Note: the PDK is modified. The flow below ran on IHP SG13G2 with a modified .lib file, in which the cells' delays, pin capacitances and power were randomly rescaled. The results are therefore not those of the original IHP SG13G2. The other PDK files (.lef, .gds, wire RC) are unchanged.

$ cat config.mk
export PLATFORM = ihp-sg13g2
export DESIGN_NAME = sram_mem_ctrl_flat
export DESIGN_NICKNAME = d
export VERILOG_FILES = /design/src/rtl/sram_mem_ctrl_pkg.sv /design/src/rtl/sram_mem_ctrl_if.sv /design/src/rtl/sram_mem_ctrl.sv /design/src/flat_wrapper.sv
export SDC_FILE = /design/constraint.sdc
export NUM_CORES = 1
export LEC_CHECK = 0
export BUFFER_PORTS_ARGS = -buffer_cell sg13g2_buf_2
export CAP_MARGIN = 20
export CORE_MARGIN = 20
export CORE_UTILIZATION = 55
export CTS_BUF_LIST = sg13g2_buf_4 sg13g2_buf_8
export DETAILED_ROUTE_END_ITERATION = 12
export LIB_FILES = /design/modified/sg13g2_stdcell_typ_1p20V_25C.lib
export PLACE_DENSITY = 0.84
export SLEW_MARGIN = 10
export SYNTH_ARGS = -nofsm -noshare
export SYNTH_HDL_FRONTEND = slang
export SYNTH_SLANG_ARGS = --single-unit
$ cat constraint.sdc
create_clock -name clk -period 1.15 [get_ports clk]
set_clock_uncertainty 0.1 [all_clocks]
set_input_delay 0.23 -clock clk [delete_from_list [all_inputs] [get_ports clk]]
set_output_delay 0.23 -clock clk [all_outputs]
set_load 0.02 [all_outputs]
$ cat src/rtl/sram_mem_ctrl_pkg.sv
// Shared types and defaults for the multi-cycle SRAM data-memory stage.
package arm_mem_pkg;

  // Access sequencer: one idle/accept state, one state per half-word, one hand-off cycle.
  typedef enum logic [1:0] {
    S_IDLE = 2'd0,
    S_LOW  = 2'd1,
    S_HIGH = 2'd2,
    S_DONE = 2'd3
  } state_e;

  localparam logic [31:0] BASE_ADDR_DEF   = 32'd1024;
  localparam int          SRAM_AW_DEF     = 18;
  localparam int          SRAM_DW         = 16;
  localparam int          WAIT_CYCLES_DEF = 5;

endpackage

$ cat src/rtl/sram_mem_ctrl_if.sv
// Pipeline-side request/response plus SRAM pin bundle for the memory stage.
interface sram_mem_ctrl_if #(
  parameter int SRAM_AW = 18
);
  import arm_mem_pkg::*;

  logic               rd_en;
  logic               wr_en;
  logic [31:0]        addr;
  logic [31:0]        wdata;
  logic [31:0]        rdata;
  logic               ready;
  logic [SRAM_AW-1:0] sram_addr;
  logic [SRAM_DW-1:0] sram_dq_out;
  logic               sram_dq_oe;
  logic [SRAM_DW-1:0] sram_dq_in;
  logic               sram_we_n;

  // Controller side.
  modport slave (
    input  rd_en, wr_en, addr, wdata, sram_dq_in,
    output rdata, ready, sram_addr, sram_dq_out, sram_dq_oe, sram_we_n
  );

  // Pipeline/SRAM side (pipeline drives requests, SRAM drives read data).
  modport master (
    output rd_en, wr_en, addr, wdata, sram_dq_in,
    input  rdata, ready, sram_addr, sram_dq_out, sram_dq_oe, sram_we_n
  );

endinterface

$ cat src/rtl/sram_mem_ctrl.sv
// Multi-cycle MEM stage: each 32-bit load/store becomes two 16-bit SRAM
// accesses (low half then high half), each WAIT_CYCLES long. ready drops
// while an access is in flight so the top level can freeze the pipeline.
module sram_mem_ctrl
  import arm_mem_pkg::*;
#(
  parameter logic [31:0] BASE_ADDR   = BASE_ADDR_DEF,
  parameter int          SRAM_AW     = SRAM_AW_DEF,
  parameter int          WAIT_CYCLES = WAIT_CYCLES_DEF   // must be >= 2
) (
  input  logic           clk,
  input  logic           rst,
  sram_mem_ctrl_if.slave bus
);

  localparam int CW = $clog2(WAIT_CYCLES);
  localparam logic [CW-1:0] CNT_LAST = CW'(WAIT_CYCLES - 1);
  localparam logic [CW-1:0] CNT_PRE  = CW'(WAIT_CYCLES - 2);

  state_e             state;
  logic [CW-1:0]      cnt;
  logic               op_wr;
  logic [SRAM_AW-2:0] idx;
  logic [31:0]        wdata_q;
  logic [SRAM_AW-2:0] idx_in;
  logic               req;
  logic               last;

  // Word index into SRAM: offset from the base, byte lane bits dropped, wraps modulo.
  assign idx_in = (SRAM_AW-1)'((bus.addr - BASE_ADDR) >> 2);
  assign req    = bus.rd_en | bus.wr_en;
  assign last   = (cnt == CNT_LAST);

  // Stage may advance only when idle with nothing asked, or on the hand-off cycle.
  assign bus.ready = ((state == S_IDLE) && !req) || (state == S_DONE);

  // Sequencer with registered SRAM pins; pin values are set one edge ahead
  // so they are stable for the whole cycle they apply to.
  always_ff @(posedge clk) begin
    if (!rst) begin
      state           <= S_IDLE;
      cnt             <= '0;
      op_wr           <= 1'b0;
      idx             <= '0;
      wdata_q         <= '0;
      bus.rdata       <= '0;
      bus.sram_addr   <= '0;
      bus.sram_dq_out <= '0;
      bus.sram_dq_oe  <= 1'b0;
      bus.sram_we_n   <= 1'b1;
    end else begin
      case (state)
        S_IDLE: begin
          if (req) begin
            // Write wins when both enables are raised.
            state           <= S_LOW;
            cnt             <= '0;
            op_wr           <= bus.wr_en;
            idx             <= idx_in;
            wdata_q         <= bus.wdata;
            bus.sram_addr   <= {idx_in, 1'b0};
            bus.sram_dq_out <= bus.wdata[15:0];
            bus.sram_dq_oe  <= bus.wr_en;
            bus.sram_we_n   <= ~bus.wr_en;
          end
        end
        S_LOW: begin
          if (last) begin
            state           <= S_HIGH;
            cnt             <= '0;
            if (!op_wr) bus.rdata[15:0] <= bus.sram_dq_in;
            bus.sram_addr   <= {idx, 1'b1};
            bus.sram_dq_out <= wdata_q[31:16];
            bus.sram_we_n   <= ~op_wr;
          end else begin
            cnt <= cnt + 1'b1;
            // Strobe rises one cycle before the phase ends so data holds past it.
            if (cnt == CNT_PRE) bus.sram_we_n <= 1'b1;
          end
        end
        S_HIGH: begin
          if (last) begin
            state          <= S_DONE;
            cnt            <= '0;
            if (!op_wr) bus.rdata[31:16] <= bus.sram_dq_in;
            bus.sram_dq_oe <= 1'b0;
            bus.sram_we_n  <= 1'b1;
          end else begin
            cnt <= cnt + 1'b1;
            if (cnt == CNT_PRE) bus.sram_we_n <= 1'b1;
          end
        end
        S_DONE: begin
          // Never re-accept here; a held request is taken in the next IDLE cycle.
          state <= S_IDLE;
        end
        default: state <= S_IDLE;
      endcase
    end
  end

endmodule

$ cat src/flat_wrapper.sv
// flat-port wrapper written by rule: the top's interface ports become plain ports
module sram_mem_ctrl_flat import arm_mem_pkg::*;
#(
  parameter logic [31:0] BASE_ADDR   = BASE_ADDR_DEF,
  parameter int          SRAM_AW     = SRAM_AW_DEF,
  parameter int          WAIT_CYCLES = WAIT_CYCLES_DEF                  
)
  (clk, rst, bus_rd_en, bus_wr_en, bus_addr, bus_wdata, bus_sram_dq_in, bus_rdata, bus_ready, bus_sram_addr, bus_sram_dq_out, bus_sram_dq_oe, bus_sram_we_n);
  sram_mem_ctrl_if #(.SRAM_AW(SRAM_AW)) bus_i ();
  input  logic clk;
  input  logic rst;
  input wire logic [$bits(bus_i.rd_en)-1:0] bus_rd_en;
  input wire logic [$bits(bus_i.wr_en)-1:0] bus_wr_en;
  input wire logic [$bits(bus_i.addr)-1:0] bus_addr;
  input wire logic [$bits(bus_i.wdata)-1:0] bus_wdata;
  input wire logic [$bits(bus_i.sram_dq_in)-1:0] bus_sram_dq_in;
  output wire logic [$bits(bus_i.rdata)-1:0] bus_rdata;
  output wire logic [$bits(bus_i.ready)-1:0] bus_ready;
  output wire logic [$bits(bus_i.sram_addr)-1:0] bus_sram_addr;
  output wire logic [$bits(bus_i.sram_dq_out)-1:0] bus_sram_dq_out;
  output wire logic [$bits(bus_i.sram_dq_oe)-1:0] bus_sram_dq_oe;
  output wire logic [$bits(bus_i.sram_we_n)-1:0] bus_sram_we_n;
  assign bus_i.rd_en = bus_rd_en;
  assign bus_i.wr_en = bus_wr_en;
  assign bus_i.addr = bus_addr;
  assign bus_i.wdata = bus_wdata;
  assign bus_i.sram_dq_in = bus_sram_dq_in;
  assign bus_rdata = bus_i.rdata;
  assign bus_ready = bus_i.ready;
  assign bus_sram_addr = bus_i.sram_addr;
  assign bus_sram_dq_out = bus_i.sram_dq_out;
  assign bus_sram_dq_oe = bus_i.sram_dq_oe;
  assign bus_sram_we_n = bus_i.sram_we_n;
  sram_mem_ctrl #(.BASE_ADDR(BASE_ADDR), .SRAM_AW(SRAM_AW), .WAIT_CYCLES(WAIT_CYCLES)) u_core (.clk(clk), .rst(rst), .bus(bus_i));
endmodule
$ cat ihp-sg13g2_excerpts/config.mk
# From ihp-sg13g2/config.mk (excerpt)
# A value set with ?= is a default, which the design's own settings replace.
export DONT_USE_CELLS += \
sg13g2_lgcp_1 \
sg13g2_sighold \
sg13g2_slgcp_1 \
sg13g2_dfrbp_2
export MIN_ROUTING_LAYER    ?= Metal2
export MAX_ROUTING_LAYER    ?= Metal5
$ cat ihp-sg13g2_excerpts/tech.lef
# From ihp-sg13g2/lef/sg13g2_tech.lef (excerpt)
LAYER Metal1
  TYPE ROUTING ;
  DIRECTION HORIZONTAL ;
  PITCH 0.42 ;
  WIDTH 0.16 ;
END Metal1
LAYER Metal2
  TYPE ROUTING ;
  DIRECTION VERTICAL ;
  PITCH 0.48 ;
  WIDTH 0.20 ;
END Metal2
LAYER Metal3
  TYPE ROUTING ;
  DIRECTION HORIZONTAL ;
  PITCH 0.42 ;
  WIDTH 0.20 ;
END Metal3
LAYER Metal4
  TYPE ROUTING ;
  DIRECTION VERTICAL ;
  PITCH 0.48 ;
  WIDTH 0.20 ;
END Metal4
LAYER Metal5
  TYPE ROUTING ;
  DIRECTION HORIZONTAL ;
  PITCH 0.42 ;
  WIDTH 0.20 ;
END Metal5
# From ihp-sg13g2/lef/sg13g2_stdcell.lef (excerpt)
SITE CoreSite
  CLASS CORE ;
  SIZE 0.48 BY 3.78 ;
END CoreSite
$ cat ihp-sg13g2_excerpts/setRC.tcl
# From ihp-sg13g2/setRC.tcl (excerpt)
# kohm/um and pF/um, for estimates until the routed wires are extracted.
set_layer_rc -layer Metal2 -resistance 2.53519E-03 -capacitance 1.69121E-04
set_layer_rc -layer Metal3 -resistance 1.54329E-03 -capacitance 1.82832E-04
set_layer_rc -layer Metal4 -resistance 6.31424E-04 -capacitance 1.66454E-04
set_layer_rc -layer Metal5 -resistance 6.84051E-04 -capacitance 8.57431E-05
set_wire_rc -signal -resistance 2.07259E-03 -capacitance 1.73072E-04
set_wire_rc -clock -resistance 2.48603E-03 -capacitance 1.44812E-04
$ cat ihp-sg13g2_excerpts/modified/cells.lib
/* Modified .lib (not the original IHP SG13G2 values) */
/* An excerpt, not the whole library; the values are the modified ones that the flow read. Cells:
   for some kinds of gate, the type with the most instances after synthesis (run 1). It also covers
   part of the worst setup path after synthesis (run 1). Delay tables are given for some arcs of
   that path, cut to the rows and columns near its slews and loads. Further tables are examples,
   with their first few index points only. Everything else is left out. */
/* /design/modified/sg13g2_stdcell_typ_1p20V_25C.lib (modified) */
library (sg13g2_stdcell_typ_1p20V_25C) {
  delay_model : table_lookup;
  capacitive_load_unit (1,pf);
  leakage_power_unit : "1pW";
  time_unit : "1ns";
  voltage_unit : "1V";
  nom_voltage : 1.2;
  power_lut_template (POWER_7x7ds1) {
    variable_1 : input_transition_time;
    variable_2 : total_output_net_capacitance;
  }
  lu_table_template (TIMING_DELAY_7x7ds1) {
    variable_1 : input_net_transition;
    variable_2 : total_output_net_capacitance;
  }
  power_lut_template (passive_POWER_7x1ds1) {
    variable_1 : input_transition_time;
  }
  cell (sg13g2_a21oi_1) {
    area : 9.072;
    cell_leakage_power : 200.335;
    pin (Y) {
      direction : "output";
      function : "!((A1*A2)+B1)";
    }
    pin (A1) {
      direction : "input";
      capacitance : 0.00235086;
    }
    pin (A2) {
      direction : "input";
      capacitance : 0.0023786;
    }
    pin (B1) {
      direction : "input";
      capacitance : 0.00224507;
    }
  }
  cell (sg13g2_a21oi_2) {
    area : 14.5152;
    pin (Y) {
      direction : "output";
      function : "!((A1*A2)+B1)";
      timing () {
        related_pin : "A2";
        timing_sense : negative_unate;
        timing_type : combinational;
        cell_fall (TIMING_DELAY_7x7ds1) {
          index_1 ("0.0186, 0.0966");
          index_2 ("0.001, 0.0468");
          values ( \
            "0.0248423, 0.0841342", \
            "0.0419073, 0.10694" \
          );
        }
      }
    }
    pin (A1) {
      direction : "input";
      capacitance : 0.00453417;
    }
    pin (A2) {
      direction : "input";
      capacitance : 0.00474262;
    }
    pin (B1) {
      direction : "input";
      capacitance : 0.00439929;
    }
  }
  cell (sg13g2_and2_1) {
    area : 9.072;
    cell_leakage_power : 181.645;
    pin (X) {
      direction : "output";
      function : "(A*B)";
      timing () {
        related_pin : "A";
        timing_sense : positive_unate;
        timing_type : combinational;
        cell_rise (TIMING_DELAY_7x7ds1) {
          index_1 ("0.0186, 0.0966");
          index_2 ("0.001, 0.0234, 0.039");
          values ( \
            "0.0603307, 0.122925, 0.162694", \
            "0.0896234, 0.153103, 0.192804" \
          );
        }
      }
    }
    pin (A) {
      direction : "input";
      capacitance : 0.00226288;
    }
    pin (B) {
      direction : "input";
      capacitance : 0.00225715;
    }
  }
  cell (sg13g2_buf_1) {
    area : 7.2576;
    cell_leakage_power : 176.507;
    pin (X) {
      direction : "output";
      function : "A";
    }
    pin (A) {
      direction : "input";
      capacitance : 0.00156174;
    }
  }
  cell (sg13g2_buf_4) {
    area : 14.5152;
    pin (X) {
      direction : "output";
      function : "A";
      timing () {
        related_pin : "A";
        timing_sense : positive_unate;
        timing_type : combinational;
        cell_fall (TIMING_DELAY_7x7ds1) {
          index_1 ("0.0186, 0.0966");
          index_2 ("0.001, 0.0936");
          values ( \
            "0.0562001, 0.113981", \
            "0.0898606, 0.14855" \
          );
        }
      }
    }
    pin (A) {
      direction : "input";
      capacitance : 0.00255448;
    }
  }
  cell (sg13g2_buf_8) {
    area : 23.5872;
    pin (X) {
      direction : "output";
      function : "A";
      timing () {
        related_pin : "A";
        timing_sense : positive_unate;
        timing_type : combinational;
        cell_rise (TIMING_DELAY_7x7ds1) {
          index_1 ("0.0186, 0.0966");
          index_2 ("0.001, 0.1872");
          values ( \
            "0.0502834, 0.11584", \
            "0.0843107, 0.150926" \
          );
        }
      }
    }
    pin (A) {
      direction : "input";
      capacitance : 0.00591039;
    }
  }
  cell (sg13g2_dfrbpq_1) {
    area : 48.9888;
    cell_leakage_power : 576.883;
    pin (Q) {
      direction : "output";
      function : "IQ";
      timing () {
        related_pin : "CLK";
        timing_sense : non_unate;
        timing_type : rising_edge;
        cell_rise (TIMING_DELAY_7x7ds1) {
          index_1 ("0.0186, 0.0966");
          index_2 ("0.001, 0.0234");
          values ( \
            "0.140681, 0.1994", \
            "0.174495, 0.233732" \
          );
        }
      }
    }
    pin (CLK) {
      direction : "input";
      capacitance : 0.00196647;
      internal_power () {
        rise_power (passive_POWER_7x1ds1) {
          index_1 ("0.0186, 0.0966");
          values ( \
            "0.0082851, 0.00799537" \
          );
        }
      }
    }
    pin (D) {
      direction : "input";
      capacitance : 0.00100793;
    }
    pin (RESET_B) {
      direction : "input";
      capacitance : 0.00361153;
    }
    ff (IQ,IQN) {
      clear : "RESET_B'";
      clocked_on : "CLK";
      next_state : "D";
    }
  }
  cell (sg13g2_inv_1) {
    area : 5.4432;
    cell_leakage_power : 137.347;
    pin (Y) {
      direction : "output";
      function : "!(A)";
      timing () {
        related_pin : "A";
        timing_sense : negative_unate;
        timing_type : combinational;
        cell_rise (TIMING_DELAY_7x7ds1) {
          index_1 ("0.0186, 0.0966, 0.174");
          index_2 ("0.001, 0.0234, 0.039");
          values ( \
            "0.0111049, 0.0458443, 0.069194", \
            "0.02151, 0.0687847, 0.0930647", \
            "0.026708, 0.0869562, 0.114068" \
          );
        }
      }
    }
    pin (A) {
      direction : "input";
      capacitance : 0.00220794;
    }
  }
  cell (sg13g2_mux2_1) {
    area : 18.144;
    cell_leakage_power : 288.217;
    pin (X) {
      direction : "output";
      function : "(!S*A0)+(S*A1)";
      timing () {
        related_pin : "A0";
        timing_sense : positive_unate;
        timing_type : combinational;
        cell_rise (TIMING_DELAY_7x7ds1) {
          index_1 ("0.0186, 0.0966");
          index_2 ("0.001, 0.0234, 0.039");
          values ( \
            "0.0412141, 0.0780547, 0.101211", \
            "0.0597405, 0.0967547, 0.119962" \
          );
        }
      }
      internal_power () {
        related_pin : "S";
        rise_power (POWER_7x7ds1) {
          index_1 ("0.0186, 0.0966");
          index_2 ("0.001, 0.0234");
          values ( \
            "0.00653527, 0.00680931", \
            "0.00646951, 0.00672965" \
          );
        }
      }
    }
    pin (A0) {
      direction : "input";
      capacitance : 0.00230786;
    }
    pin (A1) {
      direction : "input";
      capacitance : 0.00239423;
    }
    pin (S) {
      direction : "input";
      capacitance : 0.00419176;
    }
  }
  cell (sg13g2_nand2_1) {
    area : 7.2576;
    cell_leakage_power : 96.6823;
    pin (Y) {
      direction : "output";
      function : "!(A*B)";
      internal_power () {
        related_pin : "B";
        rise_power (POWER_7x7ds1) {
          index_1 ("0.0186, 0.0966");
          index_2 ("0.001, 0.0234");
          values ( \
            "0.00180306, 0.00193944", \
            "0.00166205, 0.00181361" \
          );
        }
      }
    }
    pin (A) {
      direction : "input";
      capacitance : 0.00216445;
    }
    pin (B) {
      direction : "input";
      capacitance : 0.00223359;
    }
  }
  cell (sg13g2_nand2b_1) {
    area : 9.072;
    pin (Y) {
      direction : "output";
      function : "!(!A_N*B)";
      timing () {
        related_pin : "A_N";
        timing_sense : positive_unate;
        timing_type : combinational;
        cell_rise (TIMING_DELAY_7x7ds1) {
          index_1 ("0.0186, 0.0966, 0.174");
          index_2 ("0.001, 0.0234");
          values ( \
            "0.0328166, 0.0740647", \
            "0.0538279, 0.0954356", \
            "0.0670793, 0.109067" \
          );
        }
      }
    }
    pin (A_N) {
      direction : "input";
      capacitance : 0.00168163;
    }
    pin (B) {
      direction : "input";
      capacitance : 0.00226903;
    }
  }
  cell (sg13g2_nor2_1) {
    area : 7.2576;
    cell_leakage_power : 122.727;
    pin (Y) {
      direction : "output";
      function : "!(A+B)";
      timing () {
        related_pin : "A";
        timing_sense : negative_unate;
        timing_type : combinational;
        cell_rise (TIMING_DELAY_7x7ds1) {
          index_1 ("0.0186, 0.0966");
          index_2 ("0.001, 0.0234");
          values ( \
            "0.0272661, 0.112396", \
            "0.0426469, 0.132626" \
          );
        }
      }
      timing () {
        related_pin : "B";
        timing_sense : negative_unate;
        timing_type : combinational;
        cell_rise (TIMING_DELAY_7x7ds1) {
          index_1 ("0.0186, 0.0966");
          index_2 ("0.001, 0.0234");
          values ( \
            "0.0230384, 0.109125", \
            "0.0379069, 0.132072" \
          );
        }
      }
    }
    pin (A) {
      direction : "input";
      capacitance : 0.00231092;
    }
    pin (B) {
      direction : "input";
      capacitance : 0.00221849;
    }
  }
  cell (sg13g2_o21ai_1) {
    area : 9.072;
    cell_leakage_power : 284.94;
    pin (Y) {
      direction : "output";
      function : "!((A1+A2)*B1)";
      timing () {
        related_pin : "A1";
        timing_sense : negative_unate;
        timing_type : combinational;
        cell_rise (TIMING_DELAY_7x7ds1) {
          index_1 ("0.0186, 0.0966");
          index_2 ("0.001, 0.0234, 0.039");
          values ( \
            "0.0554784, 0.18561, 0.274717", \
            "0.0791391, 0.212507, 0.301848" \
          );
        }
      }
    }
    pin (A1) {
      direction : "input";
      capacitance : 0.00343898;
    }
    pin (A2) {
      direction : "input";
      capacitance : 0.00340741;
    }
    pin (B1) {
      direction : "input";
      capacitance : 0.00327382;
    }
  }
  cell (sg13g2_or4_1) {
    area : 14.5152;
    cell_leakage_power : 145.208;
    pin (X) {
      direction : "output";
      function : "(A+B+C+D)";
      timing () {
        related_pin : "A";
        timing_sense : positive_unate;
        timing_type : combinational;
        cell_rise (TIMING_DELAY_7x7ds1) {
          index_1 ("0.0186, 0.0966, 0.174");
          index_2 ("0.001, 0.0234, 0.039");
          values ( \
            "0.0466095, 0.0946618, 0.125149", \
            "0.0763347, 0.124281, 0.154779", \
            "0.0968753, 0.145674, 0.176061" \
          );
        }
      }
    }
    pin (A) {
      direction : "input";
      capacitance : 0.00225143;
    }
    pin (B) {
      direction : "input";
      capacitance : 0.00217252;
    }
    pin (C) {
      direction : "input";
      capacitance : 0.00214402;
    }
    pin (D) {
      direction : "input";
      capacitance : 0.00207259;
    }
  }
  cell (sg13g2_tiehi) {
    area : 7.2576;
    cell_leakage_power : 110.906;
    pin (L_HI) {
      direction : "output";
      function : "1";
    }
  }
  cell (sg13g2_xnor2_1) {
    area : 14.5152;
    cell_leakage_power : 276.569;
    pin (Y) {
      direction : "output";
      function : "!(A^B)";
      timing () {
        related_pin : "A";
        timing_sense : non_unate;
        timing_type : combinational;
        cell_rise (TIMING_DELAY_7x7ds1) {
          index_1 ("0.0186, 0.0966");
          index_2 ("0.001, 0.0234");
          values ( \
            "0.0310058, 0.106257", \
            "0.0467045, 0.124592" \
          );
        }
      }
    }
    pin (A) {
      direction : "input";
      capacitance : 0.00455365;
    }
    pin (B) {
      direction : "input";
      capacitance : 0.00412153;
    }
  }
}
The following results are with the modified .lib, not the original.
Yosys cells after proc, flatten, opt, wreduce, memory -nomap -nowiden
Index checks and enable logic that the tools add are counted.

word-level totals
  flip-flop bits (word level) = 123
  input bits = 84

operators by class
  bitwise logic cells = 3
  muxes and demuxes = 21
  add/subtract/negate cells = 2
  eq/ne operators = 8
  reductions and logical operators = 17

operators by type and width
  cell                                                                      count
  18-bit two-way mux                                                        2
  18-bit case mux with 2 select lines                                       1
  16-bit two-way mux                                                        2
  16-bit case mux with 2 select lines                                       1
  19-bit by 11-bit subtractor with 19-bit output (second input constant)    1
  3-bit AND reduction                                                       5
  2-bit case mux with 4 select lines                                        1
  1-bit two-way mux                                                         6
  2-bit two-way mux                                                         3
  3-bit two-way mux                                                         2
  2-bit by 1-bit inequality test with 1-bit output (second input constant)  3
  3-bit case mux with 2 select lines                                        1
  2-bit AND reduction                                                       3
  2-bit nonzero test                                                        3
  2-bit equality test (second input constant)                               2
  3-bit by 1-bit adder with 3-bit output (second input constant)            1
  3-bit by 2-bit equality test with 1-bit output (second input constant)    1
  3-bit equality test (second input constant)                               1
  1-bit case mux with 3 select lines                                        1
  3-bit nonzero test                                                        1
  2-bit by 1-bit equality test with 1-bit output (second input constant)    1
  2-bit logical NOT                                                         1
  1-bit NOT                                                                 2
  1-bit case mux with 2 select lines                                        1
  5 further kinds                                                           5

Longest topological paths before layout
Gate-level depths: netlist (run 1).

  word-level depth = 4
  gate-level depth with buffers = 9

Worst setup path after synthesis (run 1)
OpenSTA, ideal clock, no wires.

  path type = in2reg
  start point = input bus_wr_en
  end point = register, netlist name u_core.bus.sram_dq_out[2]
  slack = 0.249 ns
  arrival time = 0.696 ns
  library setup time = 0.105 ns
  cell stages on the path = 9
  required time = 0.945 ns
  buffers on the path = 4
  cell sequence = buf_4 -> nor2_1 -> nand2b_1 -> buf_8 -> and2_1 -> buf_8 -> buf_8 -> a21oi_2 -> nor2_1

between the ends
  word-level cells in the longest chain between the ends = 3

ends and longest elaborated chain
  what                                                               line                 text
  from (decl)                                                        flat_wrapper.sv:13   input wire logic [$bits(bus_i.wr_en)-1:0] bus_wr_en;
  1-bit OR                                                           sram_mem_ctrl.sv:31  assign req = bus.rd_en | bus.wr_en;
  2-bit by 1-bit inequality test with 1-bit output (no source line)  n/a
  3-bit AND reduction (no source line)                               n/a

No other way between the ends.
A chain may end at the register's enable or synchronous reset.

Worst setup path after layout (run 1)
  start point = register u_core.state[0]
  end point = output bus_ready

between the ends
  word-level cells in the longest chain between the ends = 3
  elaborated cells between the ends (all ways) = 4
  those cells by class = 1 x eq/ne; 3 x reduce/logical

ends and longest elaborated chain
  what                    line                 text
  from (decl)             sram_mem_ctrl.sv:20  state_e state;
  from (signal assigned)  sram_mem_ctrl.sv:41  state <= S_IDLE;
  from (signal assigned)  sram_mem_ctrl.sv:56  state <= S_LOW;
  from (signal assigned)  sram_mem_ctrl.sv:69  state <= S_HIGH;
  2-bit logical NOT       sram_mem_ctrl.sv:35  assign bus.ready = ((state == S_IDLE) && !req) || (state == S_DONE);
  1-bit logical AND       sram_mem_ctrl.sv:35
  1-bit logical OR *      sram_mem_ctrl.sv:35
  to (decl)               flat_wrapper.sv:18   output wire logic [$bits(bus_i.ready)-1:0] bus_ready;

Mark *: on every way between the ends. The rest lies on a longest branch, timed or not.

Use of the excerpt's cells after synthesis (run 1)
cells by type
  cell type                      count  area of all instances (µm²)
  nand2_1                        115    834.6
  dfrbpq_1                       107    5241.8
  a21oi_1                        59     535.2
  nor2_1                         46     333.8
  and2_1                         37     335.7
  mux2_1                         33     598.8
  buf_1                          21     152.4
  o21ai_1                        14     127.0
  a21oi_2                        10     145.2
  buf_8                          9      212.3
  buf_4                          8      116.1
  nand2b_1                       8      72.6
  xnor2_1                        6      87.1
  inv_1                          6      32.7
  or4_1                          1      14.5
  tiehi                          1      7.3
  types not in the excerpt (16)  73     819.0
  all cells                      554    9666.0

Cell delays on the worst setup path before layout (run 1)
OpenSTA, ideal clock, no wires.

launch
  path type = in2reg
  input arrival = 0.2300 ns

arcs
  cell type  pins    transitions  input transition (ns)  load (pF)  cell delay (ns)  output arrival (ns)
  buf_4      A->X    fall->fall   0.0000                 0.0160     0.0575           0.2875
  nor2_1     A->Y    fall->rise   0.0241                 0.0040     0.0397           0.3272
  nand2b_1   A_N->Y  rise->rise   0.0336                 0.0060     0.0461           0.3734
  buf_8      A->X    rise->rise   0.0243                 0.0142     0.0574           0.4308
  and2_1     A->X    rise->rise   0.0189                 0.0060     0.0744           0.5052
  buf_8      A->X    rise->rise   0.0348                 0.0292     0.0673           0.5725
  buf_8      A->X    rise->rise   0.0258                 0.0481     0.0701           0.6426
  a21oi_2    A2->Y   rise->fall   0.0337                 0.0022     0.0297           0.6722
  nor2_1     B->Y    fall->rise   0.0248                 0.0010     0.0242           0.6965

end of the path
  arrival time = 0.6965 ns
  required time = 0.9454 ns
  slack = 0.2490 ns

The following results are with the modified .lib, not the original.
==> metrics.txt, run 1 <==
final worst path period need 1130 ps; CTS clk-pin slew, worst paths 30 ps; Yosys reg bits 107; R2R Path Start u_core.state[1]$_SDFFE_PN0P_; Tap Cells 0; Worst EP arrival 800 ps; crit path max fanout 8; post-synth top area cell dfrbpq_1; TritonCTS Buffers 17; Synth top area share 0.542; H-tree levels 4; # placed instances 817; post-synthesis sequential area ratio 0.542; Int Power 4.93 mW; TritonCTS clock tree built; Remaining DRCs 0; CP Launch Point u_core.state[0]$_SDFFE_PN0P_; vias post-DR 4700; Worst setup SP type register; initial antenna violation count 0; Final Util 0.735; n_diodes 0; gr ovfl total 0; slew at the pin closest to its max-slew limit 177 ps; Hold Path Depth 5; largest cells by area after synthesis dfrbpq_1 54%, nand2_1 8.6%, mux2_1 6.2%, a21oi_1 5.5%, and2_1 3.5%; die width 173 microns; Worst Hold End u_core.bus.sram_dq_out[6]$_SDFFE_PN0P_; 1st-pass router iterations 5; switching power 1.23 mW; vias in the first global route 4799; Synth Warn # 1; min-delay src bus_wdata[6]; clock sink total 107; Die Footprint 29800 sq um; largest net degree at the start of global routing 17; CP required 820 ps; Hold Path Class input pin to register; Leakage 621 nW; Clock Tree Buf Depth 2; CTS root buffer buf_4; RSZ-0062 raised after global routing yes; num rows 34; run status complete, but fails checks; synthesized cell area 9670 sq um; Final Cycle Share 0.981; failing checks fanout limit; # fillers 740; buffers and inverters on the worst path 2; fin nets 950; Synth cell types 32; slowest cell on the critical path dfrbpq_1; R2R setup slack 90 ps; GP Congestion 0.535; Final setup viols 0; CP Cell Sequence buf_8 -> or4_1 -> o21ai_1 -> buf_2; PortBufs 137; Pins Over Slew Limit 0; setup slack at placement 57.3 ps; Clk Latency, worst-skew pair 250 ps; Clock Power Share 0.231; Avg Inst Size Synth 17.4 sq um; Comb power frac 0.116; I/O Pins 153; Fin Setup TNS 0 ps; r2r worst-path depth 9; DP HPWL 15900 microns; kind of cell adding the most delay to the critical path buffers and inverters; VDD IR max 6.81 mV; CP endpoint kind primary output; hold slack final 35.8 ps; maximum clock rate 886 MHz; Sequential Power Share 0.653; P&R area growth vs syn 29.0%; number of max-fanout violations in the final report 1; share of layout cells above drive strength 1 0.212; initial drt markers 208; Avg WL per Cell 23.8 microns; Cell Count, Final, Fillers Out 869; Worst R2R End u_core.bus.sram_dq_out[12]$_SDFFE_PN0P_; ys flop type dfrbpq_1; initial core utilization 0.570; Final ANT Viol Nets 0; floorplan core area 17000 sq um; MaxCap Viol Count 0; vias per cell 5.41; Crit Path Class register to primary output; setup slack after layout 21.5 ps; Post-Synthesis Cells 554; Final Hold Viols 0; Slew Limit Headroom 0.929; Die Y 173 microns; most common cell in the netlist nand2_1; Sw Share 0.200; total global routing track utilization 0.0928; first-pass GRT wire length 31100 microns; Post-synth top cells 115 x nand2_1, 107 x dfrbpq_1, 59 x a21oi_1, 46 x nor2_1, 37 x and2_1; Routed WL 20700 microns; critical path's largest stage delay 160 ps; Power Dens Cells 494 nW/um^2
worst register-to-register path: cells and delay by family, from the launching register on:
kind | cells | stage delay (ps)
AOI/OAI and AO/OA | 2 | 80
and+or+nand+nor | 3 | 190
buffers and inverters | 4 | 410
DFF | 1 | 160
cell usage in the layout, fill, tap and decap left out, types with 2 or more instances in the layout:
| cell | instances |
|---|---|
| o21ai_1 | 14 |
| buf_8 | 18 |
| tiehi | 107 |
| nand2b_1 | 8 |
| inv_1 | 11 |
| nand3_1 | 10 |
| xnor2_1 | 6 |
| buf_1 | 62 |
| a221oi_1 | 4 |
| buf_2 | 149 |
| dlygate4sd3_1 | 24 |
| nor2_2 | 2 |
| xor2_1 | 2 |
| dfrbpq_1 | 106 |
| mux2_1 | 33 |
| nand2_1 | 115 |
| nand4_1 | 2 |
| nor2_1 | 46 |
| nor3_1 | 3 |
| and2_1 | 37 |
| a22oi_1 | 29 |
| nor2b_1 | 3 |
| a21oi_1 | 59 |
| a21oi_2 | 10 |
power by group through the flow:
| stage | registers [mW] | clock network [mW] | logic (mW) |
|---|---|---|---|
| floorplan | 4.10 | 0 | 0.370 |
| global placement | 4.05 | 0 | 0.629 |
| detailed placement | 4.06 | 0 | 0.654 |
| CTS | 4.02 | 1.46 | 0.694 |
| global route | 4.04 | 1.59 | 0.811 |
| finish | 4.03 | 1.42 | 0.713 |
per-layer routing:
metal   wire length [microns]  global-route usage  part of all wire
Metal5                      0                   0                 0
Metal4                    694            0.000620             0.033
Metal3                   8410               0.134              0.41
Metal2                  11600               0.250              0.56
area by class of cell:
cell class / count / area [sq um] / share of cell area
flip-flops and latches: 107 / 5240 / 0.420
multi-input cells: 390 / 3760 / 0.301
repair buffers: 237 / 2240 / 0.180
tie cells: 107 / 777 / 0.0623
clock buffers: 17 / 392 / 0.0314
inverters: 6 / 32.7 / 0.00262
clock inverters: 5 / 27.2 / 0.00218
kinds of logic after synthesis:
family	count (synthesis)	synth area share
xor+xnor	8	0.0120
simple gates	232	0.191
mux	33	0.0619
compound gates	117	0.123
buf+inv	56	0.0681
other cells	1	0.000751
flops	107	0.542
through the flow:
stage	total power, mW	area, sq um
after global routing	6.44	12500
after floorplan	4.47	10400
final	6.16	12500
after detailed placement	4.71	11600
after CTS	6.18	12400
after global placement	4.68	11600
worst max path at each step:
| stage | depth (start not counted) | endpoint | slack, ps |
|---|---|---|---|
| after floorplan | 9 | u_core.bus.sram_dq_out[2]$_SDFFE_PN0P_ | 250 |
| after global placement | 9 | u_core.bus.sram_dq_out[7]$_SDFFE_PN0P_ | 80 |
| after detailed placement | 9 | u_core.bus.sram_dq_out[12]$_SDFFE_PN0P_ | 60 |
| after CTS | 4 | bus_ready | 6 |
| after global routing | 4 | bus_ready | -20 |
| final | 4 | bus_ready | 20 |
what timing repair did:
action | CTS | global route
gates resized for setup | 4 | 4
hold endpoints to repair | 23 | 1
pin swaps | 0 | 1
endpoints found under the setup margin | 1 | 12
hold buffers | 23 | 1
setup buffers | 1 | 5
flip-flops by register name (all words and copies together), names as in the netlist, 2 cells and up:
register	count
u_core.cnt	3
u_core.idx	17
u_core.wdata_q	16
u_core.bus.rdata	32
u_core.bus.sram_addr	18
u_core.bus.sram_dq_out	16
u_core.state	2
No activity file was read; power rests on OpenSTA's default activity.
==> inputs of run 2 (changes only) <==
--- a/config.mk
+++ b/config.mk
@@ -7,7 +7,7 @@
 export LEC_CHECK = 0
 export BUFFER_PORTS_ARGS = -buffer_cell sg13g2_buf_2
 export CAP_MARGIN = 20
-export CORE_MARGIN = 20
+export CORE_MARGIN = 30
 export CORE_UTILIZATION = 55
 export CTS_BUF_LIST = sg13g2_buf_4 sg13g2_buf_8
 export DETAILED_ROUTE_END_ITERATION = 12
The following results are with the modified .lib, not the original.
==> metrics.txt, run 2 (synthesis gave the netlist of run 1 again) <==
Fin Setup TNS 0 ps (unchanged); failing checks fanout limit; Worst EP arrival 750 ps (-50 ps); Routed WL 22000 microns (+6.4%); vias in the first global route 4888 (+1.9%); PortBufs 137 (unchanged); slew at the pin closest to its max-slew limit 186 ps (+9.54 ps); Power Dens Cells 496 nW/um^2 (+0.30%); Worst setup SP type register; CTS root buffer buf_4; Most flops, register u_core.bus.rdata; Final Hold Viols 0 (unchanged); most frequent cells in the layout 150 x buf_2, 115 x nand2_1, 107 x tiehi; number of max-fanout violations in the final report 1 (unchanged); initial antenna violation count 0 (unchanged); CTS clk-pin slew, worst paths 30 ps (about the same); vias per cell 5.41 (about the same); top flop regs u_core.bus.rdata: 32 flops, u_core.bus.sram_addr: 18 flops, u_core.idx: 17 flops; fin nets 948 (-0.21%); Leakage 680 nW (+9.4%); vias post-DR 4692 (-0.17%); MaxCap Viol Count 0 (unchanged); Final ANT Viol Nets 0 (unchanged); # fillers 807 (+9.1%); GP Congestion 0.558 (+4.4%); crit path max fanout 6 (-2); num rows 35 (+2.9%); hold slack final 28.5 ps (-7.31 ps); CP endpoint kind primary output; Final Cycle Share 0.943 (-0.0385); I/O Pins 153 (unchanged); Die Y 193 microns (+12%); RSZ-0062 raised after global routing no; sequential cell area 5240 sq um (unchanged); floorplan core area 17500 sq um (+2.9%); first-pass GRT wire length 33500 microns (+7.7%); Total Power 6.16 mW (about the same); footprint of the multi-input gates 3760 sq um (unchanged); maximum clock rate 922 MHz (+4.1%); n_diodes 0 (unchanged); run status complete, but fails checks; Crit Path Class register to primary output; P&R area growth vs syn 28.5%; Hold Path Class input pin to register; VDD IR max 7.90 mV (+16%); Die Footprint 37100 sq um (+25%); TritonCTS clock tree built; initial drt markers 280 (+35%); final worst path period need 1080 ps (-44.2 ps); initial core utilization 0.554 (-0.0163); Clock Tree Buf Depth 2 (unchanged); Largest register FFs 32 (unchanged); die width 193 microns (+12%); clock sink total 107 (unchanged); Clk Latency, worst-skew pair 260 ps (about the same); 1st-pass router iterations 4 (-1); Tap Cells 0 (unchanged); CP required 820 ps (about the same); largest net degree at the start of global routing 17 (unchanged); gr ovfl total 0 (unchanged); Remaining DRCs 0 (unchanged); Metal3 wire length 9020 microns (+7.2%); total global routing track utilization 0.0803 (-0.0125); TritonCTS Buffers 17 (unchanged); Final setup viols 0 (unchanged); Slew Limit Headroom 0.926 (-0.00381); share of layout cells above drive strength 1 0.211 (-0.000665); wire length on Metal2 12200 microns (+5.3%); Metal4 WL 792 microns (+14%); most common cell after layout, fill and taps aside buf_2; H-tree levels 4 (unchanged); DP HPWL 17300 microns (+8.9%); Avg WL per Cell 25.4 microns (+6.7%); Pins Over Slew Limit 0 (unchanged)
## run 2: cell count changes in the layout (fill, tap and decap cells not counted)
cell,before,now
buf_1,62,61
buf_8,18,16
buf_2,149,150
## run 2: what timing repair did
item,CTS,global route
endpoints found under the hold margin,24,0
setup endpoints to repair,1,2
pin swaps,0,1
hold buffers,24,0
setup buffers,0,3
resized for setup,1,2
cloned,0,0
## run 2: cell type report
cell class,instances,area share
repair buffers,235,0.177
clock inverters,5,0.00219
multi-input cells,390,0.303
clock buffers,17,0.0315
inverters,6,0.00263
flip-flops and latches,107,0.422
tie cells,107,0.0625
## run 2: worst paths after layout
path                            cells after the start                                      to                             from  slack (ps)
worst max-delay path                                3                               bus_ready     u_core.state[0]$_SDFFE_PN0P_          70
worst min-delay path                                3             u_core.idx[14]$_SDFFE_PN0P_                              rst          30
worst max register to register                      9  u_core.bus.sram_dq_out[8]$_SDFFE_PN0P_     u_core.state[1]$_SDFFE_PN0P_         120
worst min register to register                      2         u_core.wdata_q[23]$_SDFFE_PN0P_  u_core.wdata_q[23]$_SDFFE_PN0P_         130
## run 2: where the power goes
group / switching (mW) / total (mW) / internal, mW
sequential: 0.0628 / 4.03 / 3.96
clock: 0.716 / 1.42 / 0.706
combinational: 0.454 / 0.709 / 0.255
## run 2: through the flow
step	std cells	area [sq um]	utilization	setup slack [ps]
after CTS	864	12400	0.710	8.74
after global routing	867	12400	0.712	10.9
after global placement	818	11600	0.664	72.4
final	867	12400	0.712	65.7
after detailed placement	818	11600	0.664	23.3
after floorplan	660	10400	-	249
## run 2: per-layer routing
metal | vias to the layer above | global-route usage | share of wire
Metal5 | - | 0 | 0
Metal4 | 0 | 0.00315 | 0.036
Metal3 | 100 | 0.115 | 0.41
Metal2 | 2133 | 0.214 | 0.55
Metal1 | 2459 | - | -
## run 2: critical path: stages (launching register included)
cell      delay [ps]
dfrbpq_1         190
or4_1            140
o21ai_1           50
buf_2            120
==> inputs of run 3 (changes only) <==
--- a/config.mk
+++ b/config.mk
@@ -5,14 +5,15 @@
 export SDC_FILE = /design/constraint.sdc
 export NUM_CORES = 1
 export LEC_CHECK = 0
-export BUFFER_PORTS_ARGS = -buffer_cell sg13g2_buf_2
+export ABC_AREA = 1
+export BUFFER_PORTS_ARGS = -buffer_cell sg13g2_buf_4
 export CAP_MARGIN = 20
 export CORE_MARGIN = 30
-export CORE_UTILIZATION = 55
+export CORE_UTILIZATION = 54
 export CTS_BUF_LIST = sg13g2_buf_4 sg13g2_buf_8
 export DETAILED_ROUTE_END_ITERATION = 12
 export LIB_FILES = /design/modified/sg13g2_stdcell_typ_1p20V_25C.lib
-export PLACE_DENSITY = 0.84
+export PLACE_DENSITY = 0.83
 export SLEW_MARGIN = 10
 export SYNTH_ARGS = -nofsm -noshare
 export SYNTH_HDL_FRONTEND = slang
The following results are with the modified .lib, not the original.
==> metrics.txt, run 3 <==
run status complete, but fails checks; failing checks fanout limit; r2r worst-path depth 8 (-1); initial core utilization 0.558 (+0.00473); DP HPWL 16900 microns (-2.4%); Comb power frac 0.128 (+0.013); VDD IR max 8.24 mV (+4.3%); clock sink total 107 (unchanged); critical path's largest stage delay 160 ps (-30 ps); largest net degree at the start of global routing 17 (unchanged); Post-Synthesis Cells 550 (-0.72%); Yosys reg bits 107 (unchanged); CP Cell Sequence inv_1 -> nand2_1 -> nand2_2 -> a21o_1 -> inv_1 -> buf_4; vias per cell 5.30 (-2.1%); Hold Path Depth 3 (unchanged); I/O Pins 153 (unchanged); floorplan core area 17000 sq um (-2.9%); sequential cell area 5240 sq um (about the same); H-tree levels 4 (unchanged); share of layout cells above drive strength 1 0.213 (+0.00147); Final ANT Viol Nets 0 (unchanged); Finished Cell Area 12700 sq um (+2.4%); CTS clk-pin slew, worst paths 30 ps (about the same); n_diodes 0 (unchanged); Power Dens Cells 495 nW/um^2 (about the same); most common cell after layout, fill and taps aside buf_4; initial drt markers 236 (-16%); Int Power 5.04 mW (+2.3%); initial antenna violation count 0 (unchanged); slowest cell on the critical path dfrbpq_1; Avg Inst Size Synth 17.2 sq um (-1.3%); Clock Tree Buf Depth 2 (unchanged); Final Util 0.750 (+0.0381); gr ovfl total 0 (unchanged); Largest register FFs 32 (unchanged); footprint of the multi-input gates 3050 sq um (-19%); final worst path period need 1060 ps (-22.3 ps); Most flops, register u_core.bus.rdata; CP required 820 ps (about the same); Sw Share 0.201 (+0.000468); P&R area growth vs syn 34.3%; 1st-pass router iterations 5 (+1); fin nets 942 (-0.63%); Pins Over Slew Limit 0 (unchanged); TritonCTS clock tree built; Tap Cells 0 (unchanged); GP Congestion 0.539 (-3.4%); first-pass GRT wire length 31400 microns (-6.4%); synthesized cell area 9470 sq um (-2.0%); number of max-fanout violations in the final report 1 (unchanged); vias in the first global route 4598 (-5.9%); CTS root buffer buf_4; most frequent cells in the layout 138 x buf_4, 107 x dfrbpq_1, 107 x tiehi; Die Footprint 37000 sq um (-0.15%); CP endpoint kind primary output; Cell Count, Final, Fillers Out 861 (-0.69%); RSZ-0062 raised after global routing no; top flop regs u_core.bus.rdata: 32 flops, u_core.bus.sram_addr: 18 flops, u_core.idx: 17 flops; Fin Setup TNS 0 ps (unchanged); Post-synth top cells 107 x dfrbpq_1, 82 x a21oi_1, 73 x inv_1, 72 x o21ai_1, 46 x nor2_1; Final setup viols 0 (unchanged); num rows 34 (-2.9%); Hold Path Class input pin to register; maximum clock rate 942 MHz (+2.1%); Placed Instance Area 12000 sq um (+3.7%); Avg WL per Cell 24.1 microns (-5.2%); Synth Warn # 1 (unchanged); Slew Limit Headroom 0.941 (+0.0153); crit path max fanout 5 (-1); Remaining DRCs 0 (unchanged); Final Cycle Share 0.923 (-0.0194); Crit Path Class register to primary output; Synth cell types 29 (-9.4%); post-synth top area cell dfrbpq_1; Clock Power Share 0.226 (-0.005); Top cell by count, worst path inv_1; # fillers 713 (-12%); total global routing track utilization 0.0751 (-0.00519); vias post-DR 4562 (-2.8%); TritonCTS Buffers 17 (unchanged); post-synthesis sequential area ratio 0.553 (+0.0112); most common cell in the netlist dfrbpq_1; Sequential Power Share 0.647 (-0.007); Clk Latency, worst-skew pair 260 ps (about the same); Final Hold Viols 0 (unchanged); Worst setup SP type register; slew at the pin closest to its max-slew limit 148 ps (-38.5 ps); Leakage 631 nW (-7.2%); Routed WL 20800 microns (-5.9%); PortBufs 137 (unchanged); Synth top area share 0.553 (+0.0112); MaxCap Viol Count 0 (unchanged); die width 192 microns (about the same); Worst EP arrival 730 ps (-20 ps); # placed instances 822 (+0.49%); switching power 1.26 mW (+2.6%); ys flop type dfrbpq_1; Die Y 192 microns (about the same); largest cells by area after synthesis dfrbpq_1 55%, a21oi_1 7.9%, o21ai_1 6.9%, inv_1 4.2%, a221oi_1 4.0%
## run 3: cell count changes in the layout (fill, tap and decap cells not counted), moves of 33 or more
cell,before,now
and2_1,37,0
mux2_1,33,0
nand2_1,115,18
buf_4,1,138
inv_1,11,78
buf_2,150,12
o21ai_1,14,72
## run 3: per-stage QoR
step / worst slack, ps / hold WS [ps] / power, mW
3_3_place_gp: 90.9 / 110 / 4.85
2_1_floorplan: 359 / 104 / 4.54
4_1_cts: 44.1 / 6.63 / 6.34
3_5_place_dp: 75.8 / 114 / 4.88
5_1_grt: 7.44 / 1.89 / 6.57
6_report: 88.1 / 28.7 / 6.30
## run 3: kinds of logic (layout without fill, tap and decap cells)
group / after synthesis / count (layout) / share of synthesized area
flops: 107 / 107 / 0.553
simple gates: 131 / 131 / 0.116
other cells: 1 / 107 / 0.000766
compound gates: 186 / 186 / 0.196
buf+inv: 119 / 324 / 0.124
xor+xnor: 6 / 6 / 0.00920
## run 3: final timing paths
kind	from	endpoint	slack [ps]
max	u_core.state[1]$_SDFFE_PN0P_	bus_ready	90
max reg2reg	u_core.state[1]$_SDFFE_PN0P_	u_core.bus.sram_dq_out[2]$_SDFFE_PN0P_	130
min	bus_wdata[9]	u_core.bus.sram_dq_out[9]$_SDFFE_PN0P_	30
min reg2reg	u_core.wdata_q[23]$_SDFFE_PN0P_	u_core.wdata_q[23]$_SDFFE_PN0P_	120
## run 3: power by group through the flow
stage          registers (mW)  logic (mW)  clock network, mW
2_1_floorplan            4.16       0.382                  0
3_3_place_gp             4.10       0.752                  0
3_5_place_dp             4.11       0.772                  0
4_1_cts                  4.08       0.802               1.47
5_1_grt                  4.09       0.911               1.57
6_report                 4.08       0.804               1.42
## run 3: area by class of cell
cell class              count  area share
clock buffers              17      0.0308
clock inverters             5     0.00214
inverters                  76      0.0332
multi-input cells         323       0.240
flip-flops and latches    107       0.412
tie cells                 107      0.0611
repair buffers            226       0.221
## run 3: worst max-delay path, delay by kind of cell (launching register included)
kind | cells | cell delay (ps)
DFF | 1 | 160
buffers and inverters | 3 | 150
and+or+nand+nor | 2 | 100
AOI/OAI and AO/OA | 1 | 60
## run 3: repair_timing
action | in CTS | in global routing
hold buffers | 16 | 1
resized for setup | 0 | 2
endpoints found under the hold margin | 16 | 1
setup buffers | 0 | 0
endpoints found under the setup margin | 0 | 2
## run 3: metal layers
metal	vias to the layer above	routed length, microns	GRT usage
Metal4	0	532	0
Metal1	2439	-	-
Metal3	90	8760	0.113
Metal2	2033	11500	0.197
Metal5	-	0	0
